[config.mk]
export PLATFORM = ihp-sg13g2
export DESIGN_NAME = fetch_queue
export DESIGN_NICKNAME = d
export VERILOG_FILES = /design/src/rtl/fetch_queue.sv
export SDC_FILE = /design/constraint.sdc
export NUM_CORES = 1
export LEC_CHECK = 0
export BUFFER_PORTS_ARGS = -buffer_cell sg13g2_buf_2
export CORE_ASPECT_RATIO = 0.8
export CORE_MARGIN = 30
export CORE_UTILIZATION = 60
export CTS_CLUSTER_DIAMETER = 60
export CTS_CLUSTER_SIZE = 7
export DETAILED_ROUTE_END_ITERATION = 8
export PLACE_DENSITY_LB_ADDON = 0.1
export SKIP_LAST_GASP = 1
export SYNTH_ARGS = -nofsm -noshare
export SYNTH_HDL_FRONTEND = slang
export SYNTH_SLANG_ARGS = --single-unit
[constraint.sdc]
create_clock -name i_clk -period 5.3 [get_ports i_clk]
set_clock_uncertainty 0.05 [all_clocks]
set_input_delay 1.06 -clock i_clk [delete_from_list [all_inputs] [get_ports i_clk]]
set_output_delay 1.06 -clock i_clk [all_outputs]
set_load 0.02 [all_outputs]
[src/rtl/fetch_queue.sv]
// fetch_queue: instruction-fetch front end between a word memory and an x86 decoder.
//
// Issues sequential word-aligned 32-bit reads, one outstanding at a time. It packs the
// returned bytes into a circular byte queue and presents the next 4 stream bytes
// (oldest in [7:0]) to the decoder. The decoder retires 1-4 bytes per cycle. A redirect
// flushes the queue and restarts fetch at any byte address.
//
// Optional feature: define FETCH_STATS_EN to enable the fetch/stall statistics counters.
// When it is undefined, both counter outputs are tied to 0.
//
// Ports:
//   i_clk, i_reset                         clock, asynchronous active-low reset
//   o_mem_address/o_mem_cmd/o_mem_valid    read request (word aligned)
//   i_mem_ready                            memory accepts the request
//   i_mem_res_valid/i_mem_data             read response
//   o_mem_res_ready                        always 1
//   o_valid/o_data/o_pc                    decoder window (>= 4 bytes) and its byte address
//   i_consume/i_consume_size               retire size+1 bytes
//   i_redirect/i_redirect_addr             flush and restart fetch
//   o_fetch_count/o_stall_count            statistics
module fetch_queue #(
  parameter int unsigned              ADDRESS_WIDTH = 32,
  parameter int unsigned              DATA_WIDTH    = 32,
  parameter int unsigned              QUEUE_BYTES   = 16,
  parameter logic [ADDRESS_WIDTH-1:0] RESET_ADDR    = '0
) (
  input  logic                     i_clk,
  input  logic                     i_reset,
  output logic [ADDRESS_WIDTH-1:0] o_mem_address,
  output logic                     o_mem_cmd,
  output logic                     o_mem_valid,
  input  logic                     i_mem_ready,
  input  logic                     i_mem_res_valid,
  input  logic [DATA_WIDTH-1:0]    i_mem_data,
  output logic                     o_mem_res_ready,
  output logic                     o_valid,
  output logic [31:0]              o_data,
  output logic [ADDRESS_WIDTH-1:0] o_pc,
  input  logic                     i_consume,
  input  logic [1:0]               i_consume_size,
  input  logic                     i_redirect,
  input  logic [ADDRESS_WIDTH-1:0] i_redirect_addr,
  output logic [31:0]              o_fetch_count,
  output logic [31:0]              o_stall_count
);

  localparam int unsigned PtrW = $clog2(QUEUE_BYTES);
  localparam int unsigned CntW = PtrW + 1;
  localparam logic        MEM_CMD_READ = 1'b0;

  typedef enum logic [1:0] {StIdle, StReq, StWait, StDiscard} state_e;

  state_e                   r_state, w_state_next;
  logic [ADDRESS_WIDTH-1:0] r_mem_addr;
  logic [ADDRESS_WIDTH-1:0] r_pc;
  logic [1:0]               r_skip;
  logic [PtrW-1:0]          r_rd_ptr, r_wr_ptr;
  logic [CntW-1:0]          r_cnt, w_cnt_next;
  logic [7:0]               r_q [QUEUE_BYTES];

  logic                     w_space_ok;
  logic                     w_fill;
  logic                     w_cons;
  logic [2:0]               w_fill_n;
  logic [2:0]               w_cons_n;
  logic [3:0]               w_wr_en;
  logic [PtrW-1:0]          w_wr_idx [4];

  assign o_mem_cmd       = MEM_CMD_READ;
  assign o_mem_res_ready = 1'b1;
  assign o_mem_address   = r_mem_addr;
  assign o_mem_valid     = (r_state == StReq);
  assign o_pc            = r_pc;
  assign o_valid         = (r_cnt >= CntW'(4));

  // Space is only checked at issue; consumption can only add space before the fill lands.
  assign w_space_ok = (r_cnt <= CntW'(QUEUE_BYTES - 4));
  assign w_fill     = (r_state == StWait) && i_mem_res_valid && !i_redirect;
  assign w_cons     = i_consume && o_valid && !i_redirect;
  assign w_fill_n   = 3'd4 - {1'b0, r_skip};
  assign w_cons_n   = {1'b0, i_consume_size} + 3'd1;

  // A response always retires the outstanding request, even when it coincides with a
  // redirect; otherwise DISCARD would wait for a response that never comes.
  always_comb begin
    w_state_next = r_state;
    unique case (r_state)
      StIdle:    if (!i_redirect && w_space_ok) w_state_next = StReq;
      StReq: begin
        if (i_redirect)       w_state_next = StIdle;
        else if (i_mem_ready) w_state_next = StWait;
      end
      StWait: begin
        if (i_mem_res_valid) w_state_next = StIdle;
        else if (i_redirect) w_state_next = StDiscard;
      end
      StDiscard: if (i_mem_res_valid) w_state_next = StIdle;
      default:   w_state_next = StIdle;
    endcase
  end

  always_comb begin
    w_cnt_next = r_cnt;
    if (w_cons) w_cnt_next = w_cnt_next - CntW'(w_cons_n);
    if (w_fill) w_cnt_next = w_cnt_next + CntW'(w_fill_n);
  end

  // Byte k of the returned word lands at wr_ptr + k - skip; skipped bytes are not written.
  always_comb begin
    for (int k = 0; k < 4; k++) begin
      w_wr_en[k]  = w_fill && (3'(k) >= {1'b0, r_skip});
      w_wr_idx[k] = r_wr_ptr + PtrW'(k) - PtrW'(r_skip);
    end
  end

  always_comb begin
    o_data = '0;
    for (int k = 0; k < 4; k++) begin
      if (o_valid) o_data[8*k +: 8] = r_q[r_rd_ptr + PtrW'(k)];
    end
  end

  always_ff @(posedge i_clk or negedge i_reset) begin
    if (!i_reset) begin
      r_state    <= StIdle;
      r_mem_addr <= {RESET_ADDR[ADDRESS_WIDTH-1:2], 2'b00};
      r_skip     <= RESET_ADDR[1:0];
      r_pc       <= RESET_ADDR;
      r_rd_ptr   <= '0;
      r_wr_ptr   <= '0;
      r_cnt      <= '0;
    end else begin
      r_state <= w_state_next;
      if (i_redirect) begin
        r_mem_addr <= {i_redirect_addr[ADDRESS_WIDTH-1:2], 2'b00};
        r_skip     <= i_redirect_addr[1:0];
        r_pc       <= i_redirect_addr;
        r_rd_ptr   <= '0;
        r_wr_ptr   <= '0;
        r_cnt      <= '0;
      end else begin
        r_cnt <= w_cnt_next;
        if (w_cons) begin
          r_rd_ptr <= r_rd_ptr + PtrW'(w_cons_n);
          r_pc     <= r_pc + ADDRESS_WIDTH'(w_cons_n);
        end
        if (w_fill) begin
          r_wr_ptr   <= r_wr_ptr + PtrW'(w_fill_n);
          r_mem_addr <= r_mem_addr + ADDRESS_WIDTH'(4);
          r_skip     <= 2'd0;
        end
      end
    end
  end

  // Queue storage needs no reset: o_data is gated by o_valid.
  always_ff @(posedge i_clk) begin
    for (int k = 0; k < 4; k++) begin
      if (w_wr_en[k]) r_q[w_wr_idx[k]] <= i_mem_data[8*k +: 8];
    end
  end

`ifdef FETCH_STATS_EN
  logic [31:0] r_fetch_count, r_stall_count;

  always_ff @(posedge i_clk or negedge i_reset) begin
    if (!i_reset) begin
      r_fetch_count <= '0;
      r_stall_count <= '0;
    end else begin
      if (w_fill)                  r_fetch_count <= r_fetch_count + 32'd1;
      if (!o_valid && !i_redirect) r_stall_count <= r_stall_count + 32'd1;
    end
  end

  assign o_fetch_count = r_fetch_count;
  assign o_stall_count = r_stall_count;
`else
  assign o_fetch_count = '0;
  assign o_stall_count = '0;
`endif

endmodule

After elaboration in Yosys (flattened, before gate mapping)
Memory sizes are Yosys's and may differ from the RTL's. Index checks and enable logic that the tools add are counted.

Memory bits (writable): 128. Word-level logic and storage cells: 83. Register bits after elaboration: 81. Memories kept: 1.

Memories: r_q (depth 16, width 8, rd ports 4, clocked after memory_dff 0, wr ports 4, line 59) `logic [7:0] r_q [QUEUE_BYTES];`.

Magnitude comparators: 5. Add/subtract/negate cells: 18. Mux-type cells: 32. Eq/ne operators: 7. Reduce and logical (&&, ||, !) cells: 13.

Operators by type and width (count): $mux W32 (4); $add A32 B3 Y32 (1); $add A32 B3 Y32 const B (1); $mux W8 (4); $add A4 B2 Y4 const B (4); $mux W2 (8); $mux W4 (4); $sub A4 B2 Y4 (4); $mux W5 (3); $add A4 B1 Y4 const B (2); $add A4 B3 Y4 (2); $logic_and A1 B1 Y1 (8); $mux W1 (8); $pmux W2 S4 (1); $add A5 B3 Y5 (1); $ge A5 B3 Y1 const B (1); $le A5 B4 Y1 const B (1); $sub A5 B3 Y5 (1); $eq A2 B2 Y1 const B (2); $ge A1 B2 Y1 const A (2); $ne A2 B2 Y1 const B (2); $reduce_and A4 Y1 (1); $reduce_bool A2 Y1 (2); $add A2 B1 Y3 const B (1); other kinds (7) (7).

Depth between registers and ports, before layout
Gate-level depths: netlist of the first run.

Word-level depth: 7. Gate-level depth with buffers: 14. Gate-level depth less buffers: 7.

Least setup slack after synthesis of the first run
Ideal clock, no wire load.

Path kind: reg-to-output. Start point: register r_rd_ptr[1]. End point: output port o_data[25]. Path buffers: 3. Cell stages (with the launch flop): 10. Setup slack: 2731 ps. Arrival: 1459 ps. Required time: 4190 ps. Path through: dfrbpq_1 buf_2 o21ai_1 xnor2_1 buf_1 buf_1 mux4_1 mux2_1 a22oi_1 inv_1.

Longest elaborated chain between the ends: 3.

Ends and longest elaborated chain: from (decl) (line 57) `logic [PtrW-1:0] r_rd_ptr, r_wr_ptr;`; from (signal assigned) (line 144) `r_rd_ptr <= r_rd_ptr + PtrW'(w_cons_n);`; $add A4 B2 Y4 (line 119) `if (o_valid) o_data[8*k +: 8] = r_q[r_rd_ptr + PtrW'(k)];`; $mem_v2 Z16 W8; $mux W8 (line 119); to (decl) (line 37) `output logic [31:0] o_data,`.

Every way passes these cells.

Worst setup path after layout of the first run
Start point: register r_rd_ptr[0]. End point: output port o_data[26].

Same word-level chain as after synthesis.

==> results of run 1 <==
layout by cell type (no fill, tap or decap), types with 3 or more instances in the layout:
cell type  synthesis  routed
mux2_1           322     322
buf_1            212     225
dfrbpq_1         207     207
o21ai_1          185     185
buf_2             84     167
a21oi_1          166     166
nor2_1           156     156
nand2_1          142     142
tiehi              1     129
inv_1            123     126
a22oi_1           85      85
mux4_1            68      68
tielo              1      67
a221oi_1          63      63
xnor2_1           46      46
nand2b_1          40      40
and2_1            34      34
buf_16             5      33
nand3_1           32      32
xor2_1            32      32
nor3_1            25      25
nand4_1           23      23
nor2b_1           22      22
a21o_1            16      16
or2_1             13      13
buf_8             29      10
and3_1             8       8
nor4_1             7       7
nor4_2             7       7
nand3b_1           6       6
and4_1             5       5
nor3_2             5       5
mux2_2             5       5
or4_1              3       3
nor2_2             3       3
a21oi_2            3       3
inv_2              0       3
worst max-delay path, cell delays in order (launching register included):
cell and delay [ns]:
dfrbpq_1 0.18, buf_1 0.17, buf_1 0.23, buf_1 0.22, buf_1 0.18, buf_1 0.18
buf_1 0.22, buf_1 0.33, mux4_1 0.31, mux2_1 0.12, a22oi_1 0.09, inv_1 0.05
buf_2 0.10
sequential cells by signal, indices dropped and copies added (netlist names):
register       cells
o_mem_address     30
o_pc              32
r_cnt              5
r_q              128
r_rd_ptr           4
r_skip             2
r_state            2
r_wr_ptr           4
worst max path at each step:
stage	end	from	cells past startpoint
after floorplan	o_data[25]	r_rd_ptr[1]$_DFFE_PN0P_	9
after global placement	o_data[11]	r_rd_ptr[0]$_DFFE_PN0P_	11
after detailed placement	o_data[11]	r_rd_ptr[0]$_DFFE_PN0P_	11
after CTS	o_data[11]	r_rd_ptr[0]$_DFFE_PN0P_	11
after global routing	o_data[26]	r_rd_ptr[0]$_DFFE_PN0P_	12
final	o_data[26]	r_rd_ptr[0]$_DFFE_PN0P_	12
stage by stage:
step	utilization	area, um2	hold WS [ns]	worst slack (ns)
final	0.653	36700	0.285	1.51
after global routing	0.653	36700	0.309	1.35
after CTS	0.653	36700	0.283	1.52
after detailed placement	0.621	35000	0.275	1.85
after global placement	0.621	35000	0.268	1.95
after floorplan	-	35500	0.232	2.73
final cells by class:
cell class              instances  share of cell area
inverters                     123              0.0182
multi-input cells            1529               0.533
repair buffers                393              0.0861
clock inverters                 6             0.00104
tie cells                     196              0.0387
clock buffers                  43              0.0472
flip-flops and latches        207               0.276
power groups by stage:
stage               registers (mW)  logic [mW]  clock network, mW
floorplan                     2.45       0.655                  0
global placement              2.56       0.841                  0
detailed placement            2.56       0.854                  0
CTS                           2.55       0.857               1.57
global route                  2.57       0.941               1.62
finish                        2.56       0.875               1.57
logic make-up (layout without fill, tap and decap cells):
family | count (synthesis) | in the layout | synth area share
and+or+nand+nor | 538 | 538 | 0.136
AOI/OAI and AO/OA | 518 | 518 | 0.155
buffers and inverters | 485 | 565 | 0.128
muxes | 395 | 395 | 0.250
DFF | 207 | 207 | 0.298
xor gates and xnor gates | 78 | 78 | 0.0332
other | 2 | 196 | 0.000426
routing by layer:
layer   up-vias  wire length [um]  GRT usage
Metal5        -              1800    0.00711
Metal3      842             47300      0.244
Metal1     8289                 -          -
Metal2     8201             41400      0.294
Metal4       67              5210    0.00362
==> out/results.ini, run 1 <==
[timing]
period_needed_ns=3.79
report.final.slew_viol_count=0
timing.setup.tns_ns=0
tightest_slew_ns=1.05
fanout_violations=0
period_share=0.714
grt_setup_unrepaired=no
fmax_ghz=0.264
hold_violations=0
maxSlewHeadroom=0.583
finalSetupViolCount=0

[floorplan]
core_region_area_um2=56300
die_area_um2=89200
taps=0
initial_core_util=0.605
rows=56
die_h_um=273
die_x_um=326
ios=236

[critical_path]
worst-setup-path-type=register to output pin
reg2reg_to=r_q[4][1]$_DFFE_PP_
r2r-start=r_skip[1]$_DFFE_PN0P_
start_kind=register
critPathRequiredTime_ns=4.19
path_max_fanout=8
cp-end-kind=output pin
arrival_ns=2.68
rr_worst_depth=11
regToRegSetupSlack_ns=2.43

[synthesis]
ys_seq_area_frac=0.298
synthCells=2223
synth.most_common_cell=mux2_1
synth-seq-cells=207
synth_ff_type=dfrbpq_1
yosysUniqueCellTypes=41
synth_top_cell_by_area=dfrbpq_1
ys_warn_count=1
netlist_area_um2=34100
yosysTopAreaCellShare=0.298
postSynthAreaPerCell_um2=15.3
synth_area_leaders=dfrbpq_1 30%, mux2_1 17%, mux4_1 7.6%, o21ai_1 4.9%, buf_1 4.5%
synth_common_cells=322 x mux2_1, 212 x buf_1, 207 x dfrbpq_1

[cts]
clk_pin_slew_worst_paths_ns=0.02
cts_buffer_depth=3
numCtsBuffers=41
cts_resized=0
tritoncts=done
clkLatencyLatePin_ns=0.30
h-tree-depth=3
hold_buffers=0
postCtsSetupBuffers=0
cts-root-buf=buf_8
clock-sinks=207

[grt]
grt_pass1_vias=17300
grt_pass1_wl_um=137000
grt_max_degree=9
grtUsageTotal=0.136
grt-ovfl-total=0
antenna_found_initial=0

[place]
placed_cells=2448
gp_congestion=0.634
io_buffers=167
hpwlAfterDp_um=80000

[layout]
regArea_um2=10100
drive_above_1_share=0.0969
n_fill_cell=2862
nets=2563
final_cells=2497
syn2layout_area_growth_pct=7.82
diodes=0
multi_input_area_um2=19600

[power_and_ir_drop]
power_frac_clock=0.314
pwr_density_cell_nw_per_um2=136
power_frac_seq=0.512
power.switching_mw=1.21
p_leak_nw=1430
intPower_mw=3.79
p_sw_frac=0.242
vdd_drop_max_mv=4.15
power_frac_comb=0.175
total_power_mw=5.00

[flow_run]
max-cap-violations=0

[worst_hold_path]
holdPathStages=2
min_to=r_state[1]$_DFFE_PN0P_
holdCritStartpoint=r_state[0]$_DFFE_PN0P_
hp-class=register to register

[drt]
ant_nets=0
wirelength_um=95600
drt_iter0_markers=1489
vias=17400
viasPerCell=6.97
drc=0
firstDrtPassIters=5
avgRoutedWirePerCell_um=38.3

[run_status]
status=complete, no violations

Power figures use the tool's default switching activity.
==> run 2, diff against run 1 <==
- ABC_AREA: unset -> 1
- clock period: 5.3 -> 3.9 ns (I/O delays scaled with it)
==> out/results.ini, run 2 <==
[drt]
wl_metal3_um=48100
viasPerCell=6.91
route.layer.metal2.wl_um=40900
wirelength_um=102000
wl_metal4_um=10500
firstDrtPassIters=5
vias=21100
drt_iter0_markers=2121
drc=0
avgRoutedWirePerCell_um=33.4
ant_nets=0
top_layer=Metal5

[floorplan]
taps=0
core_region_area_um2=51000
die_h_um=264
die_x_um=315
ios=236
rows=53
initial_core_util=0.612
die_area_um2=83100

[critical_path]
cpLargestDelayFamily=simple AND/OR/NAND/NOR gates
endpoint=o_pc[30]$_DFFE_PN0P_
critPathMaxStageDelay_ns=0.29
cp-end-kind=register
worst-setup-path-type=input pin to register
crit_path_frequent_cell=nand4_1
path_max_fanout=6
crit_buf_inv=1
arrival_ns=3.48
crit_chain=buf_2, xnor2_1, nand2_1, a21oi_2, nand2_2, nand4_1, nor3_2, nand4_1, nor3_2, nand4_1, nor3_2, nand4_1, nor3_2, nand4_1, nand2b_1, nand3_1, nand2_1
crit_start=i_consume_size[0]
r2r-start=r_state[1]$_DFFE_PN0P_
critPathRequiredTime_ns=4.03
reg2reg_to=r_q[1][4]$_DFFE_PP_
slowest_stage=nand4_1
rr_worst_depth=14
start_kind=input pin
regToRegSetupSlack_ns=0.89
cp.depth=17

[synthesis]
ys_seq_area_frac=0.325
synth_top_cell_by_area=dfrbpq_1
synth_ff_type=dfrbpq_1
ys_warn_count=1
yosysUniqueCellTypes=34
postSynthAreaPerCell_um2=11.6
synthCells=2691
synth.most_common_cell=a21oi_1
netlist_area_um2=31200
synth_common_cells=423 x a21oi_1, 413 x o21ai_1, 391 x nand2_1
yosysTopAreaCellShare=0.325
synth_area_leaders=dfrbpq_1 33%, a21oi_1 12%, o21ai_1 12%, nand2_1 9.1%, buf_1 7.4%
synth-seq-cells=207

[cts]
h-tree-depth=3
cts_resized=0
cts-root-buf=buf_8
clock-sinks=207
numCtsBuffers=40
cts_buffer_depth=3
hold_buffers=0
clkLatencyLatePin_ns=0.31
postCtsSetupBuffers=0
clk_pin_slew_worst_paths_ns=0.02
tritoncts=done

[flow_run]
max-cap-violations=0

[worst_hold_path]
hp-class=register to register

[grt]
antenna_found_initial=0
grt-ovfl-total=0
grt_pass1_vias=19600
grt_pass1_wl_um=147000
grt_max_degree=9
grtUsageTotal=0.155

[timing]
fanout_violations=0
hold_slack_ns=0.264
period_needed_ns=3.35
tightest_slew_ns=0.582
timing.setup.tns_ns=0
hold_violations=0
maxSlewHeadroom=0.768
finalSetupViolCount=0
fmax_ghz=0.298
grt_setup_unrepaired=no
period_share=0.860
report.final.slew_viol_count=0

[place]
hpwlAfterDp_um=83900
io_buffers=167
gp_congestion=0.615

[layout]
most-common-layout-cells=423 x a21oi_1, 413 x o21ai_1, 391 x nand2_1, 293 x buf_1, 282 x inv_1
nets=3127
n_fill_cell=2671
syn2layout_area_growth_pct=13.7
layout_commonest_cell=a21oi_1
multi_input_area_um2=17000
regArea_um2=10100
drive_above_1_share=0.0811
largest_reg_flops=128
diodes=0

[power_and_ir_drop]
pwr_density_cell_nw_per_um2=207
vdd_drop_max_mv=4.47
p_leak_nw=1140

[run_status]
status=complete, no violations

## run 2: changes by cell type after synthesis, moves of 68 or more
cell     change
nand2_1    +249
o21ai_1    +228
buf_1      +104
inv_1      +157
mux2_1     -322
buf_2       -71
a21oi_1    +257
a22oi_1    +120
mux4_1      -68
## run 2: layout make-up
type,instances,area share
clock buffer,41,0.0469
clock inverter,5,0.00102
inverter,282,0.0435
multi-input combinational,1866,0.479
sequential,207,0.286
tie,196,0.0401
timing repair buffer,462,0.103
## run 2: worst min-delay path by stage
| stage | startpoint | endpoint | slack [ns] | cells past startpoint |
|---|---|---|---|---|
| 2_1_floorplan | r_q[15][1]$_DFFE_PP_ | r_q[15][1]$_DFFE_PP_ | 0.23 | 2 |
| 3_3_place_gp | r_q[11][0]$_DFFE_PP_ | r_q[11][0]$_DFFE_PP_ | 0.25 | 2 |
| 3_5_place_dp | r_q[11][0]$_DFFE_PP_ | r_q[11][0]$_DFFE_PP_ | 0.25 | 2 |
| 4_1_cts | r_q[11][4]$_DFFE_PP_ | r_q[11][4]$_DFFE_PP_ | 0.27 | 2 |
| 5_1_grt | r_q[11][4]$_DFFE_PP_ | r_q[11][4]$_DFFE_PP_ | 0.28 | 2 |
| 6_report | r_q[11][4]$_DFFE_PP_ | r_q[11][4]$_DFFE_PP_ | 0.26 | 2 |
## run 2: per-layer routing
layer / track usage / vias up
Metal2: 0.333 / 9571
Metal4: 0.0190 / 136
Metal3: 0.266 / 1594
Metal1: - / 9839
Metal5: 0.0102 / -
## run 2: through the flow
step	instance area, um2	worst slack (ns)	utilization	instances	total power, mW
after detailed placement	33800	0.277	0.663	3013	5.19
after CTS	35500	0.605	0.696	3059	7.24
after global placement	33800	0.475	0.663	3013	5.15
after floorplan	32600	0.977	-	2885	4.51
final	35500	0.548	0.696	3059	7.33
after global routing	35500	0.274	0.696	3059	7.53
## run 2: where the power goes
group / total [mW] / switching (mW) / internal (mW)
Sequential: 3.58 / 0.244 / 3.33
Clock: 2.08 / 0.717 / 1.36
Combinational: 1.67 / 1.15 / 0.525
## run 2: kinds of logic (layout without fill, tap and decap cells)
kind of cell	count (synthesis)	after routing	share of synthesized area
buffers and inverters	616	790	0.129
AND/OR/NAND/NOR	722	722	0.183
flip-flops	207	207	0.325
AO/OA/AOI/OAI	1104	1104	0.343
XOR/XNOR	40	40	0.0186
other	2	196	0.000465
## run 2: worst register-to-register path: cells and delay by family (launching register included)
| kind | cells | stage delay (ns) |
|---|---|---|
| AO/OA/AOI/OAI | 2 | 0.17 |
| flip-flops | 1 | 0.20 |
| AND/OR/NAND/NOR | 6 | 1.55 |
| buffers and inverters | 6 | 0.90 |
==> run 3, diff against run 2 <==
- PLACE_DENSITY: unset -> 0.83
- PLACE_DENSITY_LB_ADDON: 0.1 -> unset
- clock period: 3.9 -> 3.78 ns (I/O delays scaled with it)
==> out/results.ini, run 3 (synthesis gave the netlist of run 2 again) <==
[timing]
maxSlewHeadroom=0.726
period_share=0.874
timing.setup.tns_ns=0
tightest_slew_ns=0.687
fmax_ghz=0.303
hold_slack_ns=0.262
report.final.slew_viol_count=0
period_needed_ns=3.30
grt_setup_unrepaired=no
hold_violations=0
finalSetupViolCount=0
fanout_violations=0

[cts]
numCtsBuffers=42
clock-sinks=207
cts_resized=0
cts_buffer_depth=3
h-tree-depth=3
postCtsSetupBuffers=0
cts-root-buf=buf_8
clkLatencyLatePin_ns=0.32
hold_buffers=0
clk_pin_slew_worst_paths_ns=0.02
tritoncts=done

[floorplan]
die_area_um2=83100
ios=236
die_h_um=264
taps=0
initial_core_util=0.612
die_x_um=315
core_region_area_um2=51000
rows=53

[place]
postPlaceCellArea_um2=33800
hpwlAfterDp_um=83100
io_buffers=167
gp_congestion=0.637

[worst_hold_path]
holdCritStartpoint=r_q[11][2]$_DFFE_PP_
hp-class=register to register
holdPathStages=2
min_to=r_q[11][2]$_DFFE_PP_

[critical_path]
regToRegSetupSlack_ns=0.60
path_max_fanout=7
rr_worst_depth=26
arrival_ns=3.43
r2r-start=o_mem_address[2]$_DFFE_PN0P_
start_kind=input pin
worst-setup-path-type=input pin to register
critPathRequiredTime_ns=3.91
cp-end-kind=register
reg2reg_to=o_mem_address[31]$_DFFE_PN0P_

[power_and_ir_drop]
total_power_mw=8.02
pwr_density_cell_nw_per_um2=223
p_leak_nw=1130
vdd_drop_max_mv=17.1

[layout]
n_fill_cell=2614
largest_reg_flops=128
nets=3126
diodes=0
layout_commonest_cell=a21oi_1
syn2layout_area_growth_pct=15.0
most-common-layout-cells=423 x a21oi_1, 413 x o21ai_1, 391 x nand2_1, 290 x buf_1, 284 x inv_1
drive_above_1_share=0.0844
fin_area_um2=35900

[grt]
antenna_found_initial=0
grt_max_degree=9
grt-ovfl-total=0
grt_pass1_vias=19700
grtUsageTotal=0.158
grt_pass1_wl_um=149000

[drt]
vias=21700
drt_iter0_markers=2696
drc=0
ant_nets=0
firstDrtPassIters=7
avgRoutedWirePerCell_um=33.9
wirelength_um=104000
viasPerCell=7.06

[flow_run]
max-cap-violations=0

[run_status]
status=complete, no violations

[run 3: changes by cell type in the layout (fill, tap and decap cells not counted)]
cell,change
inv_4,+2
inv_1,+2
buf_1,-3
buf_2,+1
inv_2,-1
buf_4,-1
buf_8,+2
buf_16,+8
[run 3: worst max path at each step]
stage | from | endpoint | slack [ns]
final | i_mem_res_valid | r_q[7][7]$_DFFE_PP_ | 0.48
after floorplan | i_consume_size[0] | o_pc[31]$_DFFE_PN0P_ | 0.88
after global routing | i_mem_res_valid | r_q[7][7]$_DFFE_PP_ | 0.30
after global placement | i_consume_size[0] | o_pc[31]$_DFFE_PN0P_ | 0.49
after detailed placement | i_mem_res_valid | r_q[7][7]$_DFFE_PP_ | 0.31
after CTS | i_mem_res_valid | r_q[7][7]$_DFFE_PP_ | 0.65
[run 3: where the power goes]
part	internal, mW	switching (mW)
logic	0.541	1.22
clock network	1.75	0.819
registers	3.44	0.250
total	5.73	2.28
[run 3: final cells by class]
class                           instances  area [um2]  area share
Multi-Input combinational cell       1866       17000       0.474
Sequential cell                       207       10100       0.283
Timing Repair Buffer                  459        3640       0.101
Clock buffer                           51        2070      0.0578
Inverter                              282        1540      0.0430
Tie cell                              196        1420      0.0396
Clock inverter                          8        61.7     0.00172
[run 3: metal layers]
layer	vias up	part of all wire	wire (um)	GRT usage
Metal5	-	0.035	3590	0.00966
Metal4	258	0.12	12600	0.0186
Metal3	1938	0.45	46600	0.263
Metal2	9637	0.40	41100	0.350
Metal1	9847	-	-	-
[run 3: through the flow]
stage / worst slack [ns] / std cells / util
3_3_place_gp: 0.489 / 3010 / 0.662
3_5_place_dp: 0.314 / 3010 / 0.662
6_report: 0.478 / 3069 / 0.704
4_1_cts: 0.646 / 3069 / 0.704
2_1_floorplan: 0.881 / 2885 / -
5_1_grt: 0.303 / 3069 / 0.704
[run 3: critical path: stages]
cell	delay, ns
buf_2	0.06
inv_1	0.04
nor3_1	0.21
inv_1	0.17
nor2_1	0.26
inv_1	0.18
nor3_1	0.22
inv_1	0.09
nor2_1	0.27
inv_1	0.22
nor2_1	0.25
a21oi_1	0.08
nand3_1	0.17
inv_1	0.13
buf_1	0.15
a21oi_1	0.11
a22oi_1	0.07
